==> src/rtl/cpu_pkg.sv <==
// Shared CPU definitions: sequencer state encoding, load/store opcodes and
// default addresses, imported by the sequencer and the control block.
package cpu_pkg;

   localparam int          CPU_STATE_W          = 3;
   localparam logic [31:0] DEFAULT_RESET_VECTOR = 32'hBFC0_0000;
   localparam logic [31:0] DEFAULT_HALT_ADDR    = 32'h0000_0000;

   typedef enum logic [CPU_STATE_W-1:0] {
      ST_FETCH  = 3'd0,
      ST_MEM    = 3'd1,
      ST_EXEC   = 3'd2,
      ST_HALTED = 3'd3
   } cpu_state_t;

   localparam logic [5:0] OP_LB  = 6'd32;
   localparam logic [5:0] OP_LH  = 6'd33;
   localparam logic [5:0] OP_LWL = 6'd34;
   localparam logic [5:0] OP_LW  = 6'd35;
   localparam logic [5:0] OP_LBU = 6'd36;
   localparam logic [5:0] OP_LHU = 6'd37;
   localparam logic [5:0] OP_LWR = 6'd38;
   localparam logic [5:0] OP_SB  = 6'd40;
   localparam logic [5:0] OP_SH  = 6'd41;
   localparam logic [5:0] OP_SW  = 6'd43;

   // True for every opcode that needs a data-bus transfer after EXEC.
   function automatic logic is_ldst(input logic [5:0] op);
      case (op)
         OP_LB, OP_LH, OP_LWL, OP_LW, OP_LBU, OP_LHU, OP_LWR,
         OP_SB, OP_SH, OP_SW: is_ldst = 1'b1;
         default:             is_ldst = 1'b0;
      endcase
   endfunction

endpackage

==> src/rtl/cpu_state_sequencer.sv <==
// Multicycle FETCH/EXEC/MEM sequencer feeding the control block. Stalls on
// waitrequest, latches the instruction, strobes ir_wren/pc_wren/ldst_done,
// counts retired instructions and halts when the next PC is HALT_ADDR.
// All outputs are registered; strobes appear in the cycle the new state does.
module cpu_state_sequencer
   import cpu_pkg::*;
#(
   parameter logic [31:0] HALT_ADDR = DEFAULT_HALT_ADDR,
   parameter int          STATE_W   = CPU_STATE_W
) (
   input  logic               clk,
   input  logic               reset_n,
   input  logic               waitrequest,
   input  logic [31:0]        readdata,
   input  logic [31:0]        pc_next,
   output logic [STATE_W-1:0] state,
   output logic [31:0]        ir,
   output logic [5:0]         opcode,
   output logic [5:0]         function_code,
   output logic [4:0]         b_code,
   output logic               ir_wren,
   output logic               pc_wren,
   output logic               ldst_done,
   output logic               active,
   output logic [31:0]        instr_count
);

   cpu_state_t  state_q, state_d;
   logic [31:0] ir_q, ir_d;
   logic [31:0] count_q, count_d;
   logic        active_q, active_d;
   logic        ir_wren_d, pc_wren_d, ldst_done_d;
   logic        retire;

   // Next-state and next-output decode for the whole sequencer.
   always_comb begin
      // NOTE: every signal gets a default first so no path leaves it unassigned (no latch).
      state_d     = state_q;
      ir_d        = ir_q;
      count_d     = count_q;
      active_d    = active_q;
      ir_wren_d   = 1'b0;
      pc_wren_d   = 1'b0;
      ldst_done_d = 1'b0;
      retire      = 1'b0;

      case (state_q)
         ST_FETCH: begin
            if (!waitrequest) begin
               ir_d      = readdata;
               ir_wren_d = 1'b1;
               state_d   = ST_EXEC;
            end
         end
         ST_EXEC: begin
            if (is_ldst(ir_q[31:26])) state_d = ST_MEM;
            else                      retire  = 1'b1;
         end
         ST_MEM: begin
            if (!waitrequest) begin
               ldst_done_d = 1'b1;
               retire      = 1'b1;
            end
         end
         ST_HALTED: begin
            state_d = ST_HALTED;
         end
         default: begin
            // Unreachable encodings recover to FETCH, leaving active alone.
            state_d = ST_FETCH;
         end
      endcase

      // Halt is decided only when an instruction retires.
      if (retire) begin
         pc_wren_d = 1'b1;
         count_d   = count_q + 32'd1;
         if (pc_next == HALT_ADDR) begin
            state_d  = ST_HALTED;
            active_d = 1'b0;
         end else begin
            state_d  = ST_FETCH;
         end
      end
   end

   // State and output registers with synchronous active-low reset.
   always_ff @(posedge clk) begin
      // NOTE: non-blocking assignments keep all registers updating from the same pre-edge values.
      if (!reset_n) begin
         state_q     <= ST_FETCH;
         ir_q        <= 32'd0;
         count_q     <= 32'd0;
         active_q    <= 1'b1;
         ir_wren     <= 1'b0;
         pc_wren     <= 1'b0;
         ldst_done   <= 1'b0;
      end else begin
         state_q     <= state_d;
         ir_q        <= ir_d;
         count_q     <= count_d;
         active_q    <= active_d;
         ir_wren     <= ir_wren_d;
         pc_wren     <= pc_wren_d;
         ldst_done   <= ldst_done_d;
      end
   end

   assign state         = STATE_W'(state_q);
   assign ir            = ir_q;
   assign opcode        = ir_q[31:26];
   assign function_code = ir_q[5:0];
   assign b_code        = ir_q[20:16];
   assign active        = active_q;
   assign instr_count   = count_q;

endmodule

==> config.mk <==
export PLATFORM = ihp-sg13g2
export DESIGN_NAME = cpu_state_sequencer
export DESIGN_NICKNAME = d
export VERILOG_FILES = /design/src/rtl/cpu_pkg.sv /design/src/rtl/cpu_state_sequencer.sv
export SDC_FILE = /design/constraint.sdc
export NUM_CORES = 1
export LEC_CHECK = 0
export ABC_CLOCK_PERIOD_IN_PS = 1550
export BUFFER_PORTS_ARGS = -buffer_cell sg13g2_buf_2
export CELL_PAD_IN_SITES_DETAIL_PLACEMENT = 1
export CELL_PAD_IN_SITES_GLOBAL_PLACEMENT = 1
export CORE_ASPECT_RATIO = 0.75
export CORE_MARGIN = 30
export CORE_UTILIZATION = 26
export DETAILED_ROUTE_END_ITERATION = 12
export HOLD_SLACK_MARGIN = 0.15
export PLACE_DENSITY_LB_ADDON = 0.2
export SYNTH_ARGS = -nofsm -noshare
export SYNTH_HDL_FRONTEND = slang
export SYNTH_SLANG_ARGS = --single-unit
==> constraint.sdc <==
create_clock -name clk -period 1.55 [get_ports clk]
set_clock_uncertainty 0.15 [all_clocks]
set_input_delay 0.155 -clock clk [delete_from_list [all_inputs] [get_ports clk]]
set_output_delay 0.155 -clock clk [all_outputs]
set_load 0.02 [all_outputs]
==> impl_metrics.ini, run 1 <==
[finish]
layout_common_cells = buf_2, tiehi, dlygate4sd3_1
num-nets-final = 816
area_delta_synth_final_pct = 60.3
fin_cells = 757
utilization_pct = 42.6
fin_area_um2 = 10700
antenna_cells = 0
drive_gt1_share_pct = 26.7
final_common_cell = buf_2

[global_routing]
grt_pass1_wl_um = 31900
antenna_found_initial = 0
grt_max_degree = 17
grt_pass1_vias = 4191
grt_remaining_overflow = 0
grtUsageTotal_pct = 5.91

[sta]
finalSetupViolCount = 0
hold_violations = 0
period_share_pct = 95.1
slew_headroom_pct = 91.2
worst_pin_slew_ps = 221
fmax_mhz = 678
drv_fanout = 1
final.min_clock_period_ps = 1470
drv_slew = 0
whs_ps = 156

[floorplan]
die_w_um = 245
tap_cells = 0
io_pins = 155
initial_core_util_pct = 26.6
die_area_um2 = 48700
num_rows = 36
core_um2 = 25100
die_h_um = 199

[routing]
ant_nets = 0
wl_metal4_um = 84
viasPerCell = 5.09
drc = 0
vias = 3850
drt_pre_antenna_iters = 4
wl_metal3_um = 9020
wirelength_um = 21600
wl_metal2_um = 12500
avgRoutedWirePerCell_um = 28.5
drt_iter0_markers = 120

[place]
portBuffers = 153
placed_area_um2 = 8640
dp_hpwl_um = 16400
gp_congestion = 0.593
placed_cells = 655

[power]
p_leak_nw = 906
total_power_mw = 5.24
ir_drop_mv = 11.8
p_per_area_nw_per_um2 = 489

[setup_path]
rr_endpoint = instr_count[14]
endpoint_kind = flop
cp_slowest_cell = dlygate4sd3_1
crit_fanout = 3
r2r_setup_slack_ps = 110
critical-path-max-stage-delay_ps = 370
cp-start-kind = input port
crit_arrival_ps = 1490
crit_end = state[0]
cp-startpoint = pc_next[10]
rr_worst_depth = 9
r2r-start = ir[26]
worstPathCellList = dlygate4sd3_1, buf_2, nor4_1, nand4_1, nor2_1, o21ai_1, a221oi_1
critPathRequiredTime_ps = 1560
criticalPathCategory = input port to flop

[run_status]
status = finished with violations
violations = fanout limit

[cts]
clk_pin_slew_worst_paths_ps = 30
cts.sinks = 70
cts-root-buf = buf_8
cts_buffers = 17
cts_buffer_depth = 2
clk_latency_ps = 310
cts_tree = built
h-tree-depth = 4

[yosys]
synthMuxAreaShare_pct = 0.272
synth_comb_area_leader = simple AND/OR/NAND/NOR gates
yosysWarnings = 1
synth-compound-area-share_pct = 16.3
netlist_area_um2 = 6680
synth-seq-cells = 70
seq_area_frac_synth_pct = 51.3
synth.distinct_cells = 33
synth-xor-area-share_pct = 0.652
yosys.area_share.simple_pct = 22.7
postSynthCellCount = 425
avgSynthCellArea_um2 = 15.7

[worst_hold_path]
hp-class = flop to flop

[job]
maxCapViolCount = 0
## cell usage after synthesis
cell / count / area share (%)
buf_8: 1 / 0.35
a22oi_1: 1 / 0.16
tielo: 1 / 0.11
and4_1: 3 / 0.65
inv_2: 1 / 0.11
o21ai_1: 3 / 0.41
nor4_1: 15 / 2.4
tiehi: 1 / 0.11
and2_1: 9 / 1.2
buf_1: 32 / 3.5
mux2_1: 1 / 0.27
inv_1: 31 / 2.5
nand3_1: 38 / 5.2
nor4_2: 1 / 0.33
buf_2: 8 / 1.1
a21oi_1: 62 / 8.4
nand4_1: 3 / 0.49
nor2b_1: 2 / 0.27
nand2_2: 2 / 0.33
or4_1: 2 / 0.43
nand2b_1: 32 / 4.3
or2_1: 2 / 0.27
and3_1: 1 / 0.19
xnor2_1: 3 / 0.65
inv_4: 1 / 0.16
dfrbpq_1: 70 / 51
nor2_1: 9 / 0.98
nand2_1: 40 / 4.3
nor3_1: 9 / 1.2
a21o_1: 28 / 5.3
dlygate4sd2_1: 1 / 0.22
buf_4: 3 / 0.65
a221oi_1: 9 / 2.0
## cell families after synthesis
family | Yosys count
mux | 1
flops | 70
compound gates | 103
buf+inv | 78
other cells | 2
simple gates | 168
xor+xnor | 3
## power by group
group	switching (mW)	internal (mW)	total (mW)
combinational	0.216	0.246	0.462
sequential	0.0282	2.52	2.55
clock	0.672	1.56	2.24
total	0.916	4.33	5.24
## stage by stage
stage	setup WS, ps	setup TNS, ps
after floorplan	119	0
after global placement	19.0	0
after detailed placement	-48.7	-224
after CTS	7.91	0
after global routing	-14.8	-14.8
final	75.8	0
## sequential cells by signal, indices dropped and copies added, names as in the netlist
register,cells
active,1
instr_count,32
ir,32
ir_wren,1
ldst_done,1
pc_wren,1
state,2
## layer usage
metal / part of all wire [%] / up-vias / track usage, %
Metal1: - / 2087 / -
Metal2: 58 / 1733 / 15.5
Metal3: 42 / 30 / 8.92
Metal4: 0.39 / 0 / 0
Metal5: 0 / - / 0
## area by class of cell
class	count	area [um^2]
clock buffers	17	749
inverters	33	187
flip-flops and latches	70	3440
clock inverters	10	54.4
fillers	1791	14400
tie cells	71	515
repair buffers	281	3040
multi-input cells	275	2730
## worst min path at each step
stage | start | end | cells after the start
final | ir[15] | ir[15] | 2
after global routing | ir[21] | ir[21] | 2
after CTS | ir[9] | ir[9] | 2
after detailed placement | ir[15] | ir[15] | 2
after global placement | ir[24] | ir[24] | 2
after floorplan | waitrequest | ldst_done | 1
## critical path, delay by kind of cell
kind                   cells  cell delay [ps]
AND/OR/NAND/NOR            3              650
buffers and inverters      2              460
AO/OA/AOI/OAI              2              230
## what timing repair did
item,CTS,global route
setup endpoints to repair,14,28
setup buffers,3,4
hold buffers,66,3
endpoints found under the hold margin,46,2
gates resized for setup,0,16
pin swaps,1,12
Note: power is estimated with default switching activity, not from simulation.
==> run 2, diff against run 1 <==
CORE_MARGIN = 20   (was 30)
SLEW_MARGIN = 25   (was default)
==> impl_metrics.ini, run 2 (synthesized netlist as in run 1, its figures left out) <==
[sta]
finalSetupViolCount = 0
fin_ws_ps = 84.0
fmax_mhz = 682
worst_pin_slew_ps = 216
drv_slew = 0
period_share_pct = 94.6
whs_ps = 154
final.min_clock_period_ps = 1470
drv_fanout = 1
hold_violations = 0
rsz0062_at_grt = yes
slew_headroom_pct = 91.4

[routing]
drc = 0
viasPerCell = 5.07
ant_nets = 0
wirelength_um = 18900
vias = 3735
drt_pre_antenna_iters = 4
avgRoutedWirePerCell_um = 25.7
drt_iter0_markers = 144

[global_routing]
antenna_found_initial = 0
grtUsageTotal_pct = 6.19
grt_pass1_wl_um = 28300
grt_max_degree = 17
grt_remaining_overflow = 0
grt_pass1_vias = 4117

[setup_path]
crit_arrival_ps = 1490
r2r_setup_slack_ps = 80
r2r-start = state[1]
critPathRequiredTime_ps = 1580
crit_fanout = 6
rr_endpoint = ir[0]
endpoint_kind = flop
cp-start-kind = flop
rr_worst_depth = 7
criticalPathCategory = flop to flop

[cts]
cts.sinks = 70
cts_tree = built
cts_buffers = 17
clk_latency_ps = 300
cts-root-buf = buf_8
clk_pin_slew_worst_paths_ps = 30
h-tree-depth = 4
cts_buffer_depth = 2

[place]
placed_area_um2 = 8730
gp_congestion = 0.591
place_ws_ps = 31.6
dp_hpwl_um = 15000
portBuffers = 153
placed_cells = 658

[power]
ir_drop_mv = 5.31
power_frac_seq_pct = 49.1
swShare_pct = 17.1
intPower_mw = 4.29
p_leak_nw = 926
p_comb_share_pct = 8.1
p_per_area_nw_per_um2 = 501
p_sw_mw = 0.886
power_frac_clock_pct = 42.8

[finish]
final_common_cell = buf_2
layout_common_cells = buf_2, dfrbpq_1, tiehi
nFillCells = 1804
fin_cells = 736
area_delta_synth_final_pct = 54.7
multi_input_area_um2 = 2690
drive_gt1_share_pct = 26.6
num-nets-final = 795
antenna_cells = 0
seq_area_um2 = 3430
utilization_pct = 41.1
fin_area_um2 = 10300

[floorplan]
tap_cells = 0
die_w_um = 225
num_rows = 36
die_area_um2 = 40300
die_h_um = 179
io_pins = 155
initial_core_util_pct = 26.6
core_um2 = 25100

[worst_hold_path]
hp-class = flop to flop
min_to = ir[14]
hold_depth = 2
holdCritStartpoint = ir[14]

[job]
maxCapViolCount = 0

[run_status]
violations = fanout limit
status = finished with violations
run 2: cell types whose count changed in the layout (fill, tap and decap cells not counted), moves of 3 or more:
cell           before  now
buf_1              44   47
buf_4               7    4
buf_8               3    8
dfrbpq_1           66   70
dfrbpq_2            4    0
dlygate4sd3_1      68   43
nor4_1              9   14
nor4_2              7    2
run 2: how the worst max path moves through the flow:
stage | start | to | slack (ps) | cells past startpoint
global placement | instr_count[6] | instr_count[26] | 70 | 7
detailed placement | ir[27] | instr_count[4] | 30 | 7
global route | instr_count[12] | instr_count[22] | -50 | 6
CTS | ir[27] | instr_count[4] | 8 | 7
finish | state[1] | ir[0] | 80 | 7
floorplan | instr_count[3] | instr_count[25] | 120 | 7
run 2: metrics by stage:
step                      setup TNS, ps  power, mW
after floorplan                       0       2.74
after global placement                0       2.91
after detailed placement              0       2.91
after CTS                             0       5.23
after global routing               -138       5.35
final                                 0       5.18
run 2: area by class of cell:
type | instances | area share, %
clock inverters | 10 | 0.527
multi-input cells | 275 | 26.0
inverters | 33 | 1.81
tie cells | 71 | 4.99
repair buffers | 260 | 26.2
clock buffers | 17 | 7.25
flip-flops and latches | 70 | 33.2
run 2: critical path, cell delays in order (launching register included):
cell and delay, ps:
dfrbpq_1 200, buf_2 100, nor3_1 110, buf_4 140
buf_1 100, nand2b_1 80, a21oi_1 60, dlygate4sd3_1 390
run 2: repair_timing:
| item | in CTS | in global routing |
|---|---|---|
| endpoints found under the setup margin | 1 | 27 |
| setup buffers | 0 | 8 |
| hold buffers | 42 | 1 |
| hold endpoints to repair | 43 | 2 |
| resized for setup | 0 | 7 |
| pin swaps | 1 | 7 |
run 2: routing by layer:
metal,track usage [%],vias up,wire (um)
Metal1,-,2047,-
Metal2,16.0,1668,10800
Metal3,9.58,20,7990
Metal4,0,0,77
Metal5,0,-,0
run 2: power by group through the flow:
| stage | clock (mW) | sequential [mW] | combinational, mW |
|---|---|---|---|
| 2_1_floorplan | 0 | 2.59 | 0.151 |
| 3_3_place_gp | 0 | 2.56 | 0.347 |
| 3_5_place_dp | 0 | 2.56 | 0.350 |
| 4_1_cts | 2.27 | 2.54 | 0.412 |
| 5_1_grt | 2.35 | 2.55 | 0.456 |
| 6_report | 2.21 | 2.54 | 0.419 |
==> run 3, diff against run 2 <==
--- a/config.mk
+++ b/config.mk
@@ -7,5 +7,4 @@
 export LEC_CHECK = 0
 export ABC_CLOCK_PERIOD_IN_PS = 1550
-export BUFFER_PORTS_ARGS = -buffer_cell sg13g2_buf_2
 export CELL_PAD_IN_SITES_DETAIL_PLACEMENT = 1
 export CELL_PAD_IN_SITES_GLOBAL_PLACEMENT = 1
@@ -14,4 +13,5 @@
 export CORE_UTILIZATION = 26
 export DETAILED_ROUTE_END_ITERATION = 12
+export DONT_BUFFER_PORTS = 1
 export HOLD_SLACK_MARGIN = 0.15
 export PLACE_DENSITY_LB_ADDON = 0.2
--- a/constraint.sdc
+++ b/constraint.sdc
@@ -3,3 +3,3 @@
 set_input_delay 0.155 -clock clk [delete_from_list [all_inputs] [get_ports clk]]
 set_output_delay 0.155 -clock clk [all_outputs]
-set_load 0.02 [all_outputs]
+set_load 0.005 [all_outputs]
==> impl_metrics.ini, run 3 (synthesized netlist as in run 1, its figures left out) <==
[job]
maxCapViolCount = 0

[place]
dp_hpwl_um = 13200
placed_cells = 519
gp_congestion = 0.603
portBuffers = 0
place_ws_ps = 5.98
placed_area_um2 = 7390

[power]
p_per_area_nw_per_um2 = 553
power_frac_seq_pct = 50.7
power_frac_clock_pct = 44.2
ir_drop_mv = 4.57
intPower_mw = 4.21
p_comb_share_pct = 5.1
p_sw_mw = 0.817
swShare_pct = 16.2
total_power_mw = 5.03
p_leak_nw = 1010

[setup_path]
worstPathCellList = dlygate4sd3_1, nor4_2, nand4_1, nor2_2, dlygate4sd3_1, nand2_1, a21o_1
path_delay_family = buffers and inverters
endpoint_kind = flop
criticalPathCategory = input port to flop
r2r_setup_slack_ps = 90
critical-path-max-stage-delay_ps = 410
cp-startpoint = pc_next[5]
rr_endpoint = ir[9]
cp.depth = 7
crit_arrival_ps = 1510
rr_worst_depth = 7
critPathRequiredTime_ps = 1580
critical_path_buf_inv_count = 2
crit_end = active
cp-start-kind = input port
r2r-start = state[1]
cp_slowest_cell = dlygate4sd3_1
cpMostUsedCell = dlygate4sd3_1
crit_fanout = 2

[routing]
drt_iter0_markers = 147
drc = 0
drt_pre_antenna_iters = 4
ant_nets = 0
wirelength_um = 16800
avgRoutedWirePerCell_um = 28.0
vias = 3346
viasPerCell = 5.59

[finish]
seq_area_um2 = 3430
multi_input_area_um2 = 2730
layout_common_cells = tiehi, dfrbpq_1, buf_1
num-nets-final = 658
fin_cells = 599
area_delta_synth_final_pct = 36.1
drive_gt1_share_pct = 7.85
antenna_cells = 0
fin_area_um2 = 9090
final_common_cell = tiehi
nFillCells = 1789

[sta]
period_share_pct = 95.8
slew_headroom_pct = 90.0
drv_fanout = 1
final.min_clock_period_ps = 1490
tns_ps = 0
finalSetupViolCount = 0
fmax_mhz = 673
fin_ws_ps = 64.8
hold_violations = 0
drv_slew = 0
worst_pin_slew_ps = 250

[run_status]
status = finished with violations
violations = fanout limit

[worst_hold_path]
hp-class = flop to flop

[cts]
cts_buffer_depth = 2
h-tree-depth = 4
cts.sinks = 70
clk_pin_slew_worst_paths_ps = 30
cts_tree = built
clk_latency_ps = 290
cts_buffers = 17
cts-root-buf = buf_8

[floorplan]
core_um2 = 25100
initial_core_util_pct = 26.6
num_rows = 36
io_pins = 155
tap_cells = 0
die_w_um = 225
die_h_um = 179
die_area_um2 = 40300

[global_routing]
antenna_found_initial = 0
grt_max_degree = 17
grtUsageTotal_pct = 5.53
grt_pass1_vias = 3473
grt_remaining_overflow = 0
grt_pass1_wl_um = 24800
## run 3: cell types whose count changed in the layout (fill, tap and decap cells not counted), sizes merged
cell | previous run | this run
buf | 234 | 95
dlygate4sd2 | 0 | 2
## run 3: routing by layer
metal / part of all wire, % / wire, um / vias up / GRT usage, %
Metal1: - / - / 1777 / -
Metal2: 54 / 9080 / 1551 / 13.4
Metal3: 45 / 7610 / 18 / 9.23
Metal4: 0.48 / 81 / 0 / 0.0112
Metal5: 0 / 0 / - / 0
## run 3: per-stage QoR
stage | util [%] | hold WS [ps]
4_1_cts | 35.5 | 168
2_1_floorplan | - | 65.1
3_5_place_dp | 29.4 | 72.8
3_3_place_gp | 29.4 | 74.9
6_report | 36.1 | 164
5_1_grt | 36.1 | 167
## run 3: power by group through the flow
stage | clock network, mW | registers (mW) | logic [mW]
after floorplan | 0 | 2.56 | 0.136
after global placement | 0 | 2.57 | 0.182
after CTS | 2.28 | 2.55 | 0.253
after global routing | 2.36 | 2.56 | 0.284
after detailed placement | 0 | 2.57 | 0.186
final | 2.22 | 2.55 | 0.256
## run 3: tightest hold or removal path: stages (launching register included)
cell and delay (ps):
dfrbpq_1 180, nand2b_1 40, a21oi_1 50
## run 3: timing repair
| action | in CTS | in global routing |
|---|---|---|
| gates resized for setup | 0 | 17 |
| hold buffers | 45 | 0 |
| hold endpoints to repair | 48 | 0 |
| endpoints found under the setup margin | 1 | 27 |
| setup buffers | 0 | 8 |
| pin swaps | 1 | 7 |
## run 3: worst min-delay path by stage
stage,from,endpoint,depth (start not counted)
floorplan,waitrequest,ldst_done,1
global placement,waitrequest,ldst_done,1
detailed placement,waitrequest,ldst_done,1
CTS,readdata[14],ir[14],3
global route,readdata[10],ir[10],3
finish,ir[14],ir[14],2
## run 3: layout make-up
class / count / share of cell area, %
clock buffer: 17 / 8.24
clock inverter: 10 / 0.599
inverter: 33 / 2.06
multi-input combinational: 275 / 30.1
sequential: 70 / 37.8
tie: 71 / 5.67
timing repair buffer: 123 / 15.6
